## config.mk

```make
export PLATFORM = ihp-sg13g2
export DESIGN_NAME = sram_image_loader
export DESIGN_NICKNAME = d
export VERILOG_FILES = /design/src/rtl/sram_image_loader.sv
export SDC_FILE = /design/constraint.sdc
export NUM_CORES = 1
export LEC_CHECK = 0
export BUFFER_PORTS_ARGS = -buffer_cell sg13g2_buf_2
export CAP_MARGIN = 0
export CORE_MARGIN = 30
export CORE_UTILIZATION = 55
export CTS_BUF_LIST = sg13g2_buf_4
export DETAILED_ROUTE_END_ITERATION = 6
export PLACE_DENSITY = 0.78
export SYNTH_ARGS = -nofsm -noshare
export SYNTH_HDL_FRONTEND = slang
export SYNTH_SLANG_ARGS = --single-unit
```

## constraint.sdc

```tcl
create_clock -name clk -period 4.19 [get_ports clk]
set_input_delay 0.419 -clock clk [delete_from_list [all_inputs] [get_ports clk]]
set_output_delay 0.419 -clock clk [all_outputs]
set_load 0.01 [all_outputs]
```

## src/rtl/sram_image_loader.sv

```systemverilog
// rtl/sram_image_loader.sv - streams header/row beats into the input SRAM image layout
module sram_image_loader (
    input  logic        clk,
    input  logic        reset_b,
    input  logic        ldr_start,
    output logic        ldr_busy,
    output logic        ldr_done,
    output logic        ldr_error,
    input  logic        in_valid,
    output logic        in_ready,
    input  logic [15:0] in_data,
    input  logic        in_eos,
    output logic [11:0] dut_sram_write_address,
    output logic [15:0] dut_sram_write_data,
    output logic        dut_sram_write_enable
);

    localparam logic [1:0]  ST_IDLE   = 2'd0;
    localparam logic [1:0]  ST_HDR    = 2'd1;
    localparam logic [1:0]  ST_ROW    = 2'd2;
    localparam logic [1:0]  ST_FIN    = 2'd3;
    localparam logic [15:0] SENTINEL  = 16'h00FF;
    localparam logic [11:0] LAST_ADDR = 12'hFFF;

    logic [1:0]  state, state_nxt;
    logic [4:0]  row_cnt, row_nxt;
    logic [4:0]  dim, dim_nxt;
    logic [11:0] ptr, ptr_nxt;
    logic        we_nxt;
    logic [11:0] wa_nxt;
    logic [15:0] wd_nxt;
    logic        err_set;
    logic        done_nxt;
    logic        beat;
    logic        hdr_ok;
    logic        at_last;
    logic [15:0] row_mask;

    assign beat    = in_valid & in_ready;
    assign at_last = (ptr == LAST_ADDR);

    // Only the three supported image dimensions are legal headers
    always_comb begin
        hdr_ok = (in_data == 16'd10) || (in_data == 16'd12) || (in_data == 16'd16);
    end

    // Keep columns 0..N-1 of a row; N=16 passes the whole word
    always_comb begin
        if (dim == 5'd16) begin
            row_mask = 16'hFFFF;
        end else begin
            row_mask = (16'd1 << dim) - 16'd1;
        end
    end

    // Next-state, pointer and write scheduling; address 4095 is kept for the sentinel
    always_comb begin
        state_nxt = state;
        row_nxt   = row_cnt;
        dim_nxt   = dim;
        ptr_nxt   = ptr;
        we_nxt    = 1'b0;
        wa_nxt    = dut_sram_write_address;
        wd_nxt    = dut_sram_write_data;
        err_set   = 1'b0;
        done_nxt  = 1'b0;
        case (state)
            ST_IDLE: begin
                if (ldr_start) begin
                    state_nxt = ST_HDR;
                    ptr_nxt   = 12'd0;
                end
            end
            ST_HDR: begin
                if (beat) begin
                    if (in_eos) begin
                        state_nxt = ST_FIN;
                        we_nxt    = 1'b1;
                        wa_nxt    = ptr;
                        wd_nxt    = SENTINEL;
                        ptr_nxt   = at_last ? ptr : ptr + 12'd1;
                    end else if (!hdr_ok || at_last) begin
                        state_nxt = ST_IDLE;
                        err_set   = 1'b1;
                    end else begin
                        state_nxt = ST_ROW;
                        row_nxt   = in_data[4:0];
                        dim_nxt   = in_data[4:0];
                        we_nxt    = 1'b1;
                        wa_nxt    = ptr;
                        wd_nxt    = in_data;
                        ptr_nxt   = ptr + 12'd1;
                    end
                end
            end
            ST_ROW: begin
                if (beat) begin
                    if (in_eos || at_last) begin
                        state_nxt = ST_IDLE;
                        err_set   = 1'b1;
                    end else begin
                        we_nxt    = 1'b1;
                        wa_nxt    = ptr;
                        wd_nxt    = in_data & row_mask;
                        ptr_nxt   = ptr + 12'd1;
                        row_nxt   = row_cnt - 5'd1;
                        if (row_cnt == 5'd1) begin
                            state_nxt = ST_HDR;
                        end
                    end
                end
            end
            default: begin
                state_nxt = ST_IDLE;
                done_nxt  = 1'b1;
            end
        endcase
    end

    // State, counters and registered outputs
    always_ff @(posedge clk or negedge reset_b) begin
        if (!reset_b) begin
            state                  <= ST_IDLE;
            row_cnt                <= 5'd0;
            dim                    <= 5'd0;
            ptr                    <= 12'd0;
            ldr_busy               <= 1'b0;
            ldr_done               <= 1'b0;
            ldr_error              <= 1'b0;
            in_ready               <= 1'b0;
            dut_sram_write_enable  <= 1'b0;
            dut_sram_write_address <= 12'd0;
            dut_sram_write_data    <= 16'd0;
        end else begin
            state                  <= state_nxt;
            row_cnt                <= row_nxt;
            dim                    <= dim_nxt;
            ptr                    <= ptr_nxt;
            ldr_busy               <= (state_nxt != ST_IDLE);
            ldr_done               <= done_nxt;
            in_ready               <= (state_nxt == ST_HDR) || (state_nxt == ST_ROW);
            dut_sram_write_enable  <= we_nxt;
            dut_sram_write_address <= wa_nxt;
            dut_sram_write_data    <= wd_nxt;
            if (state == ST_IDLE && ldr_start) begin
                ldr_error <= 1'b0;
            end else if (err_set) begin
                ldr_error <= 1'b1;
            end
        end
    end

endmodule

```

## ihp-sg13g2_excerpts/config.mk

```make
# From ihp-sg13g2/config.mk (excerpt)
# A value set with ?= is a default, which the design's own settings replace.
export DONT_USE_CELLS += \
sg13g2_lgcp_1 \
sg13g2_sighold \
sg13g2_slgcp_1 \
sg13g2_dfrbp_2
export MIN_ROUTING_LAYER    ?= Metal2
export MAX_ROUTING_LAYER    ?= Metal5
```

## ihp-sg13g2_excerpts/tech.lef

```lef
# From ihp-sg13g2/lef/sg13g2_tech.lef (excerpt)
LAYER Metal2
  TYPE ROUTING ;
  DIRECTION VERTICAL ;
  PITCH 0.48 ;
  WIDTH 0.20 ;
END Metal2
LAYER Metal3
  TYPE ROUTING ;
  DIRECTION HORIZONTAL ;
  PITCH 0.42 ;
  WIDTH 0.20 ;
END Metal3
LAYER Metal4
  TYPE ROUTING ;
  DIRECTION VERTICAL ;
  PITCH 0.48 ;
  WIDTH 0.20 ;
END Metal4
LAYER Metal5
  TYPE ROUTING ;
  DIRECTION HORIZONTAL ;
  PITCH 0.42 ;
  WIDTH 0.20 ;
END Metal5
# From ihp-sg13g2/lef/sg13g2_stdcell.lef (excerpt)
SITE CoreSite
  CLASS CORE ;
  SIZE 0.48 BY 3.78 ;
END CoreSite
```

## ihp-sg13g2_excerpts/setRC.tcl

```tcl
# From ihp-sg13g2/setRC.tcl (excerpt)
# kohm/um and pF/um, for estimates until the routed wires are extracted.
set_layer_rc -layer Metal2 -resistance 2.53519E-03 -capacitance 1.69121E-04
set_layer_rc -layer Metal3 -resistance 1.54329E-03 -capacitance 1.82832E-04
set_layer_rc -layer Metal4 -resistance 6.31424E-04 -capacitance 1.66454E-04
set_layer_rc -layer Metal5 -resistance 6.84051E-04 -capacitance 8.57431E-05
set_wire_rc -signal -resistance 2.07259E-03 -capacitance 1.73072E-04
set_wire_rc -clock -resistance 2.48603E-03 -capacitance 1.44812E-04
```

## ihp-sg13g2_excerpts/cells.lib

```liberty
/* Excerpt of the cell library that the flow read, with its values unchanged. It holds, for a
   selection of cell families, the type with the most instances after synthesis (run 1). Some cells
   of the worst setup path after layout (run 1) are included. Delay tables are given for some arcs
   of that path. Further tables are examples, with their first few index points only. Other cells,
   attributes and tables are omitted. */
/* ihp-sg13g2/lib/sg13g2_stdcell_typ_1p20V_25C.lib */
library (sg13g2_stdcell_typ_1p20V_25C) {
  delay_model : table_lookup;
  capacitive_load_unit (1,pf);
  leakage_power_unit : "1pW";
  time_unit : "1ns";
  voltage_unit : "1V";
  nom_temperature : 25;
  nom_voltage : 1.2;
  operating_conditions (sg13g2_stdcell_typ_1p20V_25C) {
    process : 1;
    temperature : 25;
    voltage : 1.2;
  }
  power_lut_template (POWER_7x7ds1) {
    variable_1 : input_transition_time;
    variable_2 : total_output_net_capacitance;
  }
  lu_table_template (TIMING_DELAY_7x7ds1) {
    variable_1 : input_net_transition;
    variable_2 : total_output_net_capacitance;
  }
  power_lut_template (passive_POWER_7x1ds1) {
    variable_1 : input_transition_time;
  }
  cell (sg13g2_buf_1) {
    area : 7.2576;
    pin (X) {
      direction : "output";
      function : "A";
      max_capacitance : 0.3;
      timing () {
        related_pin : "A";
        timing_sense : positive_unate;
        timing_type : combinational;
        cell_fall (TIMING_DELAY_7x7ds1) {
          index_1 ("0.0186, 0.0966, 0.174, 0.3294, 0.6408, 1.263, 2.5074");
          index_2 ("0.001, 0.0234, 0.039, 0.0648, 0.108, 0.18, 0.3");
          values ( \
            "0.0526983, 0.107891, 0.142774, 0.200168, 0.296146, 0.455843, 0.722237", \
            "0.0854813, 0.142136, 0.177085, 0.234525, 0.330515, 0.491617, 0.756459", \
            "0.105421, 0.163464, 0.198522, 0.256115, 0.352066, 0.511884, 0.778005", \
            "0.132725, 0.194589, 0.229552, 0.287209, 0.383192, 0.54323, 0.809102", \
            "0.16867, 0.237272, 0.27227, 0.32979, 0.425438, 0.585066, 0.851331", \
            "0.212305, 0.292907, 0.329177, 0.387075, 0.482603, 0.641712, 0.908017", \
            "0.262584, 0.362418, 0.402889, 0.463657, 0.559591, 0.719389, 0.985341" \
          );
        }
      }
    }
    pin (A) {
      direction : "input";
      capacitance : 0.00226339;
      rise_capacitance : 0.00229273;
      fall_capacitance : 0.00223405;
    }
  }
  cell (sg13g2_dfrbpq_1) {
    area : 48.9888;
    cell_leakage_power : 510.516;
    pin (Q) {
      direction : "output";
      function : "IQ";
      max_capacitance : 0.3;
    }
    pin (CLK) {
      direction : "input";
      capacitance : 0.00276968;
      rise_capacitance : 0.00296935;
      fall_capacitance : 0.00253673;
      internal_power () {
        rise_power (passive_POWER_7x1ds1) {
          index_1 ("0.0186, 0.0966");
          values ( \
            "0.0110468, 0.0106605" \
          );
        }
      }
    }
    pin (D) {
      direction : "input";
      capacitance : 0.00141962;
      rise_capacitance : 0.00140953;
      fall_capacitance : 0.00142972;
    }
    pin (RESET_B) {
      direction : "input";
      capacitance : 0.00508666;
      rise_capacitance : 0.00509659;
      fall_capacitance : 0.00507838;
    }
    ff (IQ,IQN) {
      clear : "RESET_B'";
      clocked_on : "CLK";
      next_state : "D";
    }
  }
  cell (sg13g2_mux2_1) {
    area : 18.144;
    cell_leakage_power : 246.339;
    pin (X) {
      direction : "output";
      function : "(!S*A0)+(S*A1)";
      max_capacitance : 0.3;
      internal_power () {
        related_pin : "S";
        rise_power (POWER_7x7ds1) {
          index_1 ("0.0186, 0.0966, 0.174");
          index_2 ("0.001, 0.0234, 0.039");
          values ( \
            "0.00907677, 0.00945737, 0.00948487", \
            "0.00898543, 0.00934673, 0.00940513", \
            "0.00895423, 0.00924473, 0.00930633" \
          );
        }
      }
    }
    pin (A0) {
      direction : "input";
      capacitance : 0.00278055;
      rise_capacitance : 0.00282301;
      fall_capacitance : 0.00273808;
    }
    pin (A1) {
      direction : "input";
      capacitance : 0.00288461;
      rise_capacitance : 0.0029269;
      fall_capacitance : 0.00284232;
    }
    pin (S) {
      direction : "input";
      capacitance : 0.00505031;
      rise_capacitance : 0.00509659;
      fall_capacitance : 0.00500403;
    }
  }
  cell (sg13g2_nand2_1) {
    area : 7.2576;
    cell_leakage_power : 81.2456;
    pin (Y) {
      direction : "output";
      function : "!(A*B)";
      max_capacitance : 0.3;
    }
    pin (A) {
      direction : "input";
      capacitance : 0.00288593;
      rise_capacitance : 0.00292764;
      fall_capacitance : 0.00284422;
    }
    pin (B) {
      direction : "input";
      capacitance : 0.00297812;
      rise_capacitance : 0.00309603;
      fall_capacitance : 0.0028602;
    }
  }
  cell (sg13g2_nand4_1) {
    area : 10.8864;
    pin (Y) {
      direction : "output";
      function : "!(A*B*C*D)";
      max_capacitance : 0.3;
      timing () {
        related_pin : "C";
        timing_sense : negative_unate;
        timing_type : combinational;
        cell_fall (TIMING_DELAY_7x7ds1) {
          index_1 ("0.0186, 0.0966, 0.174, 0.3294, 0.6408, 1.263, 2.5074");
          index_2 ("0.001, 0.0234, 0.039, 0.0648, 0.108, 0.18, 0.3");
          values ( \
            "0.0791897, 0.257114, 0.379621, 0.581898, 0.920276, 1.48483, 2.42468", \
            "0.10484, 0.287102, 0.410026, 0.612881, 0.951772, 1.51633, 2.45636", \
            "0.122763, 0.31317, 0.436788, 0.639716, 0.978718, 1.5433, 2.48382", \
            "0.149237, 0.359991, 0.487556, 0.692292, 1.03187, 1.59691, 2.53813", \
            "0.184844, 0.43981, 0.57861, 0.793643, 1.13878, 1.70466, 2.64554", \
            "0.231357, 0.56474, 0.728882, 0.968928, 1.3381, 1.91894, 2.86522", \
            "0.305536, 0.750595, 0.96008, 1.24848, 1.67121, 2.30329, 3.28792" \
          );
        }
      }
    }
    pin (A) {
      direction : "input";
      capacitance : 0.00287103;
      rise_capacitance : 0.00290247;
      fall_capacitance : 0.00283958;
    }
    pin (B) {
      direction : "input";
      capacitance : 0.00301034;
      rise_capacitance : 0.00310698;
      fall_capacitance : 0.00291369;
    }
    pin (C) {
      direction : "input";
      capacitance : 0.00302907;
      rise_capacitance : 0.00313842;
      fall_capacitance : 0.00291972;
    }
    pin (D) {
      direction : "input";
      capacitance : 0.00299934;
      rise_capacitance : 0.00312127;
      fall_capacitance : 0.00287742;
    }
  }
}
```

After elaboration in Yosys (flattened, before gate mapping). Index checks and enable logic that the tools add are counted.

Register bits: 57.

Shifts and indexed selects: 1. Multiplexer cells: 50. Reduce and logical (&&, ||, !) cells: 17. Bitwise logic cells: 4. Equality and inequality tests: 18. Add/subtract/negate cells: 3.

Operators with widths (count): two-way mux 12 bit (12); two-way mux 16 bit (6); case mux 12 bit (3 select lines) (1); equality test 16 x 4 -> 1 bit, second input constant (2); case mux 16 bit (2 select lines) (1); two-way mux 5 bit (5); case mux 12 bit (2 select lines) (1); bitwise AND 16 bit (1); equality test 16 x 5 -> 1 bit, second input constant (1); << shifter 1 x 5 -> 16 bit, first input constant (1); subtractor 16 x 1 -> 16 bit, second input constant (1); two-way mux 2 bit (7); two-way mux 1 bit (13); adder 12 x 1 -> 12 bit, second input constant (1); equality test 12 bit, second input constant (1); inequality test 2 bit, second input constant (6); case mux 5 bit (2 select lines) (1); AND reduction 7 bit (1); inequality test 3 bit, second input constant (2); case mux 2 bit (3 select lines) (1); AND reduction 6 bit (1); nonzero test 2 bit (3); equality test 5 x 1 -> 1 bit, second input constant (1); equality test 5 bit, second input constant (1); other kinds (14) (22).

Logic depth before layout (Yosys ltp). Gate-level depths: netlist (run 1).

Word-level depth: 11. Mapped depth: 8. Gate-level depth less buffers: 6.

Worst setup path before layout (run 1). Ideal clock, no wire load.

Path type: input port to flip-flop. From: input in_data[6]. To: register dut_sram_write_address[0]. Cell stages on the path: 7. Arrival: 1502 ps. Library setup time: 122 ps. Path buffers: 1. Path slack: 2566 ps. Cell sequence: nor4_2 nand3_1 or3_1 nor2b_1 o21ai_1 buf_8 mux2_1.

Word-level cells in the longest chain between the ends: 7. Elaborated cells between the ends (all ways): 9. Those cells by class: 4 x eq/ne; 5 x reduce/logical.

RTL lines: from (decl) (RTL line 11) `input logic [15:0] in_data,`; equality test 16 x 4 -> 1 bit (RTL line 44) `hdr_ok = (in_data == 16'd10) || (in_data == 16'd12) || (in_data == 16'd16);`; logical OR 1 bit (RTL line 44); logical OR 1 bit (*) (RTL line 44); logical NOT 1 bit (*) (RTL line 82) `end else if (!hdr_ok || at_last) begin`; logical OR 1 bit (*) (RTL line 82); inequality test 3 bit (no source line) (*); AND reduction 5 bit (no source line) (*); to (signal assigned) (RTL line 143) `dut_sram_write_address <= wa_nxt;`; to (decl) (RTL line 13) `output logic [11:0] dut_sram_write_address,`.

Mark *: on every way between the ends. The rest lies on a longest branch, timed or not. A chain may end at the register's enable or synchronous reset.

Final worst setup path (run 1).
From: register ptr[0]. To: register dut_sram_write_address[3].

Word-level cells in the longest chain between the ends: 4. Elaborated cells between the ends (all ways): 6. Those cells by class: 3 x eq/ne; 3 x reduce/logical.

RTL lines: from (decl) (RTL line 28) `logic [11:0] ptr, ptr_nxt;`; from (signal assigned) (RTL line 138) `ptr <= ptr_nxt;`; equality test 12 bit (*) (RTL line 40) `assign at_last = (ptr == LAST_ADDR);`; logical OR 1 bit, on equally long branches (RTL line 82, 98); inequality test 3 bit (no source line) / inequality test 2 bit (equally long branches); AND reduction 5 bit (no source line) (*).

Marked as above.

The excerpt's cells in the synthesized netlist (run 1).
Instances and area: dfrbpq_1 (count 57, area 2792.4 um2); nand2_1 (count 32, area 232.2 um2); mux2_1 (count 30, area 544.3 um2); buf_1 (count 5, area 36.3 um2); nand4_1 (count 4, area 43.5 um2); types not in the excerpt (22) (count 179, area 1721.3 um2); all cells (count 307, area 5370.0 um2).

Slew, load and delay along the final worst setup path (run 1). With extracted wires. A load is pins plus wire; the timer also models wire resistance, so a delay can differ from the table's value at that load.

Path type: flip-flop to flip-flop. Launch clock arrival: 0.2781 ns.

Arc by arc: dfrbpq_1 (arc CLK to Q, edges rise to rise, wire delay to the input 0.0000 ns, slew at the input 0.0402 ns, load 0.0403 pF, arc delay 0.2786 ns); nand4_1 (arc C to Y, edges rise to fall, wire delay to the input 0.0010 ns, slew at the input 0.1685 ns, load 0.0390 pF, arc delay 0.4348 ns); nor4_2 (arc B to Y, edges fall to rise, wire delay to the input 0.0006 ns, slew at the input 0.4447 ns, load 0.0134 pF, arc delay 0.2664 ns); or3_1 (arc A to X, edges rise to rise, wire delay to the input 0.0002 ns, slew at the input 0.2002 ns, load 0.0145 pF, arc delay 0.1820 ns); nor2b_1 (arc B_N to Y, edges rise to rise, wire delay to the input 0.0002 ns, slew at the input 0.0710 ns, load 0.0057 pF, arc delay 0.1222 ns); o21ai_1 (arc A2 to Y, edges rise to fall, wire delay to the input 0.0000 ns, slew at the input 0.0672 ns, load 0.0182 pF, arc delay 0.1316 ns); buf_1 (arc A to X, edges fall to fall, wire delay to the input 0.0001 ns, slew at the input 0.1210 ns, load 0.0337 pF, arc delay 0.1718 ns); buf_1 (arc A to X, edges fall to fall, wire delay to the input 0.0004 ns, slew at the input 0.1104 ns, load 0.0466 pF, arc delay 0.1976 ns); buf_1 (arc A to X, edges fall to fall, wire delay to the input 0.0002 ns, slew at the input 0.1491 ns, load 0.0497 pF, arc delay 0.2147 ns); mux2_1 (arc S to X, edges fall to rise, wire delay to the input 0.0008 ns, slew at the input 0.1589 ns, load 0.0049 pF, arc delay 0.1777 ns).

Arrival: 2.4590 ns. Required time: 4.3493 ns. Path slack: 1.8903 ns.

==> results of run 1 <==
[critical path, stage by stage (launching register included)]
cell      delay [ps]
dfrbpq_1         280
nand4_1          430
nor4_2           270
or3_1            180
nor2b_1          120
o21ai_1          130
buf_1            170
buf_1            200
buf_1            210
mux2_1           180
[layout make-up]
type	instances	share of cell area, %
clock buffer	17	4.00
sequential	57	45.3
timing repair buffer	76	10.5
inverter	25	2.21
multi-input combinational	215	37.4
clock inverter	7	0.618
[synthesized netlist by cell type]
cell,n
nor2_1,20
buf_4,2
nand2_1,32
xor2_1,2
nand3_1,11
a21o_1,11
o21ai_1,28
nor4_2,4
nand2b_1,10
mux2_1,30
nand3b_1,2
dfrbpq_1,57
a22oi_1,16
or2_1,3
or2_2,1
nor4_1,1
and2_1,8
nand4_1,4
nor2b_1,11
and3_1,4
buf_8,3
buf_1,5
a21oi_1,9
or4_1,2
inv_1,25
nor3_1,5
or3_1,1
[per-layer routing]
layer / vias to the layer above / track usage (%) / wire length (um)
Metal5: - / 0 / 0
Metal4: 0 / 0 / 137
Metal3: 32 / 9.57 / 5030
Metal2: 1143 / 13.7 / 5340
Metal1: 1283 / - / -
[how the worst max path moves through the flow]
stage,from,cells past startpoint,end
floorplan,in_data[6],7,dut_sram_write_address[0]
global placement,in_data[6],10,dut_sram_write_address[7]
detailed placement,in_data[6],10,dut_sram_write_address[10]
CTS,ptr[0],9,dut_sram_write_address[3]
global route,ptr[0],9,dut_sram_write_address[3]
finish,ptr[0],9,dut_sram_write_address[3]
[cell families after synthesis]
family                 synth area share [%]
buffers and inverters                  5.07
multiplexers                           10.1
AO/OA/AOI/OAI                          12.1
XOR/XNOR                              0.541
AND/OR/NAND/NOR                        20.2
flip-flops                             52.0
[power breakdown]
part / switching, mW / internal [mW] / total, mW
Clock: 0.137 / 0.152 / 0.289
Sequential: 0.0673 / 0.959 / 1.03
Combinational: 0.218 / 0.207 / 0.425
Total: 0.422 / 1.32 / 1.74
[per-stage QoR]
| stage | util, % | area, um2 | worst slack (ps) | std cells | power [mW] |
|---|---|---|---|---|---|
| floorplan | - | 5370 | 2570 | 307 | 1.28 |
| global placement | 60.8 | 5880 | 1900 | 373 | 1.46 |
| detailed placement | 60.8 | 5880 | 1820 | 373 | 1.47 |
| CTS | 63.8 | 6170 | 1930 | 397 | 1.76 |
| global route | 63.8 | 6170 | 1730 | 397 | 1.82 |
| finish | 63.8 | 6170 | 1890 | 397 | 1.74 |
[flip-flops by register name, summed over array words and instances (netlist names)]
| register | flops |
|---|---|
| in_ready | 1 |
| dut_sram_write_data | 16 |
| ldr_busy | 1 |
| state | 2 |
| dim | 5 |
| ldr_done | 1 |
| ldr_error | 1 |
| dut_sram_write_address | 12 |
| ptr | 12 |
| dut_sram_write_enable | 1 |
| row_cnt | 5 |
==> metrics, run 1 <==
outcome finished, violations left; failing checks fanout limit; Reg area 2790 um2; initial antenna violation count 0; post-cts gate resize count 0; final-layout fill cell count 508; hold-fix buffers at CTS 0; critical path class reg2reg; FF-to-FF End dut_sram_write_address[3]; crit path time final 2300 ps; GRT Total Usage 5.70%; Routed WL 10500 um; synthesized area per cell 17.5 um2; commonest non-fill, non-tap cell in the layout dfrbpq_1; worst hold slack 304 ps; Layout Skew 8.00 ps; Post-DP HPWL 8240 um; Fin Setup TNS 0 ps; mapped cell area 5370 um2; Fin. Hold Viols 0; I/O pin total 54; r2r setup slk 1890 ps; vias in the first global route 2569; max cap viols 0; DRC Markers 0; register area share after synthesis 52.0%; DR pass1 iterations 4; Clk pin slew, worst setup/hold paths 40 ps; CTS Buf Count 17; Post-CTS Setup Bufs 0; CP Data Arrival Time 2460 ps; core region area 9670 um2; Pwr Density 282 nW/um2; DR vias 2458; total die area 25200 um2; Hold Crit Endpoint ldr_error; warnings from Yosys 1; worst reg2reg path startpoint ptr[0]; most frequent cells in the layout dfrbpq_1 (57), buf_2 (53), nand2_1 (32), inv_1 (32), mux2_1 (30); RSZ-0062 raised after global routing no; period utilisation layout 54.9%; Vert. Die Dim 159 um; Initial Util 55.5%; hold crit path type reg2reg; CTS sink count 57; Worst Tran Pin Value 445 ps; Max Slew Vio Count 0; Multi-input gate area 2310 um2; Routability Congestion 0.546; DRT antenna net count 0; CTS tree done; hold wc startpoint ldr_error; Yosys cell types 27; Critical Path Sink Type register; Syn Nets 328; P&R area growth vs syn 14.8%; Rows 26; share of layout cells above drive strength 1 18.9%; Slew HR 82.3%; first-pass GRT wire length 16400 um; largest cells by area after synthesis dfrbpq_1 (52%), mux2_1 (10%), o21ai_1 (4.7%); LEAKAGE 248 nW; max-fanout violation count 1; Cells after Synth 307; Nets 413; Yosys top cell by area dfrbpq_1; clock buffer depth 2; largest net degree at the start of global routing 17; Achievable Freq 435 MHz; Synth Register Bits 57; Startpoint Class register; Synth top area share 52.0%; Taps Inserted 0; WP data required 4350 ps; wire length per cell 26.5 um; worst-path fanout max 8; Die W 159 um; DRT iter0 DRCs 215; # port buffers 53; Final Setup Violations 0; Via density 6.19; clock root cell buf_4; Ant. Diodes 0; hold depth 2; reg2reg path depth 9; grt ovf 0; worst skew pair latency 280 ps; Worst IR Drop VDD 0.00365 V; Max H-tree Level 4
(Power assumes the default switching activity.)
==> inputs of run 2 (changes only) <==
CORE_UTILIZATION = 52   (was 55)
PLACE_DENSITY = 0.77   (was 0.78)
clock period = 1.9 ns   (was 4.19 ns; I/O delays follow)
==> run 2 against run 1 <==
Compared with the run above:
- the flow still finishes with violations (fanout limit)
- sequential power rose by 120%
- sequential cell count did not move
- non-clock buffer count rose by 4
- global-route usage fell by 0.18 points
- register-to-register slack got worse by 1700 ps
- combinational power rose by 120%
- routed wire length fell by 1.5%
- critical path depth did not move
- critical path type unchanged
==> metrics, run 2 (synthesis results as in run 1) <==
Ant. Diodes 0 (unchanged); critical path class reg2reg; Die W 162 um (+1.8%); worst hold slack 129 ps (-175 ps); Pint 2.91 mW (+120%); failing checks fanout limit; Via density 5.99 (-3.3%); CTS Buf Count 17 (unchanged); Routability Congestion 0.526 (-3.6%); worst skew pair latency 290 ps (about the same); Post-CTS Setup Bufs 0 (unchanged); Clk pin slew, worst setup/hold paths 40 ps (about the same); P&R area growth vs syn 15.7%; clock root cell buf_4; initial antenna violation count 0 (unchanged); Reg power frac 59.1% (about the same); period utilisation layout 87.6% (+33 points); Fin. Hold Viols 0 (unchanged); Regs by FF count dut_sram_write_data x16, dut_sram_write_address x12, ptr x12; Worst IR Drop VDD 0.00593 V (+62%); Switching Share 23.9% (-0.35 points); Initial Util 54.0% (-1.6 points); worst setup margin 235 ps (-1660 ps); hold-fix buffers at CTS 0 (unchanged); RSZ-0062 raised after global routing no; Max H-tree Level 4 (unchanged); grt ovf 0 (unchanged); crit path time final 1660 ps (-635 ps); Clk pwr share 16.4% (-0.2 points); design area 6220 um2 (+0.79%); CTS sink count 57 (unchanged); CP Data Arrival Time 1830 ps (-630 ps); DRT antenna net count 0 (unchanged); Multi-input gate area 2310 um2 (unchanged); Net Sw Power 0.916 mW (+120%); combinational power share 24.5% (about the same); # port buffers 53 (unchanged); number of flip-flops under the largest register name 16 (unchanged); Layout Skew 8.34 ps (+0.336 ps); wire length per cell 25.8 um (-2.5%); Achievable Freq 601 MHz (+38%); post-cts gate resize count 0 (unchanged); DR pass1 iterations 4 (unchanged); worst-path fanout max 8 (unchanged); Reg area 2790 um2 (unchanged); clock buffer depth 2 (unchanged); I/O pin total 54 (unchanged); LEAKAGE 264 nW (+6.6%); DRC Markers 0 (unchanged); Pwr Density 616 nW/um2 (+120%); Slew HR 88.3% (+6.0 points); Max Slew Vio Count 0 (unchanged); total die area 26100 um2 (+3.6%); Final Setup Violations 0 (unchanged); Rows 26 (unchanged); share of layout cells above drive strength 1 19.5% (+0.56 points); DR vias 2400 (-2.4%); Taps Inserted 0 (unchanged); CTS tree done; vias in the first global route 2445 (-4.8%); largest net degree at the start of global routing 17 (unchanged); commonest non-fill, non-tap cell in the layout dfrbpq_1; dpl ws 187 ps (-1630 ps); outcome finished, violations left; Post-DP HPWL 8180 um (-0.75%); Startpoint Class register; DRT iter0 DRCs 105 (-51%); Critical Path Sink Type register; Worst Tran Pin Value 294 ps (-151 ps); most frequent cells in the layout dfrbpq_1 (57), buf_2 (55), nand2_1 (32), inv_1 (32), mux2_1 (30); Fin Setup TNS 0 ps (unchanged); Top reg by flops dut_sram_write_data; Vert. Die Dim 162 um (+1.8%); first-pass GRT wire length 15700 um (-4.0%); Nets 417 (+0.97%); WP data required 2070 ps (-2280 ps); hold crit path type in2async; Design Power 3.83 mW (+120%); Placed Area 5930 um2 (+0.83%); GRT Total Usage 5.51% (-0.18 points); core region area 9950 um2 (+2.9%); Routed WL 10400 um (-1.5%); max cap viols 0 (unchanged); final-layout fill cell count 520 (+2.4%); max-fanout violation count 1 (unchanged)
## run 2: layer usage
| layer | vias up | part of all wire [%] | global-route usage (%) | wire [um] |
|---|---|---|---|---|
| Metal1 | 1289 | - | - | - |
| Metal2 | 1070 | 49 | 12.7 | 5120 |
| Metal3 | 41 | 49 | 9.64 | 5050 |
| Metal4 | 0 | 1.7 | 0 | 175 |
| Metal5 | - | 0 | 0 | 0 |
## run 2: power groups by stage
stage | Combinational, mW | Clock (mW) | Sequential (mW)
after floorplan | 0.519 | 0 | 2.30
after global placement | 0.940 | 0 | 2.27
after detailed placement | 0.959 | 0 | 2.29
after CTS | 0.965 | 0.643 | 2.27
after global routing | 1.04 | 0.697 | 2.30
final | 0.940 | 0.627 | 2.26
## run 2: stage by stage
step	instances	util, %
detailed placement	377	59.6
global route	401	62.4
floorplan	307	-
CTS	401	62.4
finish	401	62.4
global placement	377	59.6
## run 2: final cells by class
type | instances | share of cell area [%]
Sequential cell | 57 | 44.9
Multi-Input combinational cell | 215 | 37.1
Timing Repair Buffer | 80 | 11.2
Clock buffer | 17 | 3.97
Inverter | 25 | 2.19
Clock inverter | 7 | 0.613
## run 2: path summary, 6_finish.rpt
check                                start                          to  depth (start not counted)  slack [ps]
worst max-delay path                ptr[0]   dut_sram_write_address[9]                          9         240
worst min-delay path               reset_b   dut_sram_write_address[5]                          1         130
worst max register to register      ptr[0]   dut_sram_write_address[9]                          9         240
worst min register to register   ldr_error                   ldr_error                          2         300
max in group asynchronous          reset_b  dut_sram_write_address[10]                          3        1230
min in group clk                in_data[3]                      dim[3]                          3         130
## run 2: worst max-delay path, cell delays in order (launching register included)
cell and delay [ps]:
dfrbpq_1 260, nand4_1 130, buf_1 170, nor4_2 190, or3_1 160, nor2b_1 100
o21ai_1 110, buf_8 110, buf_1 150, mux2_1 170
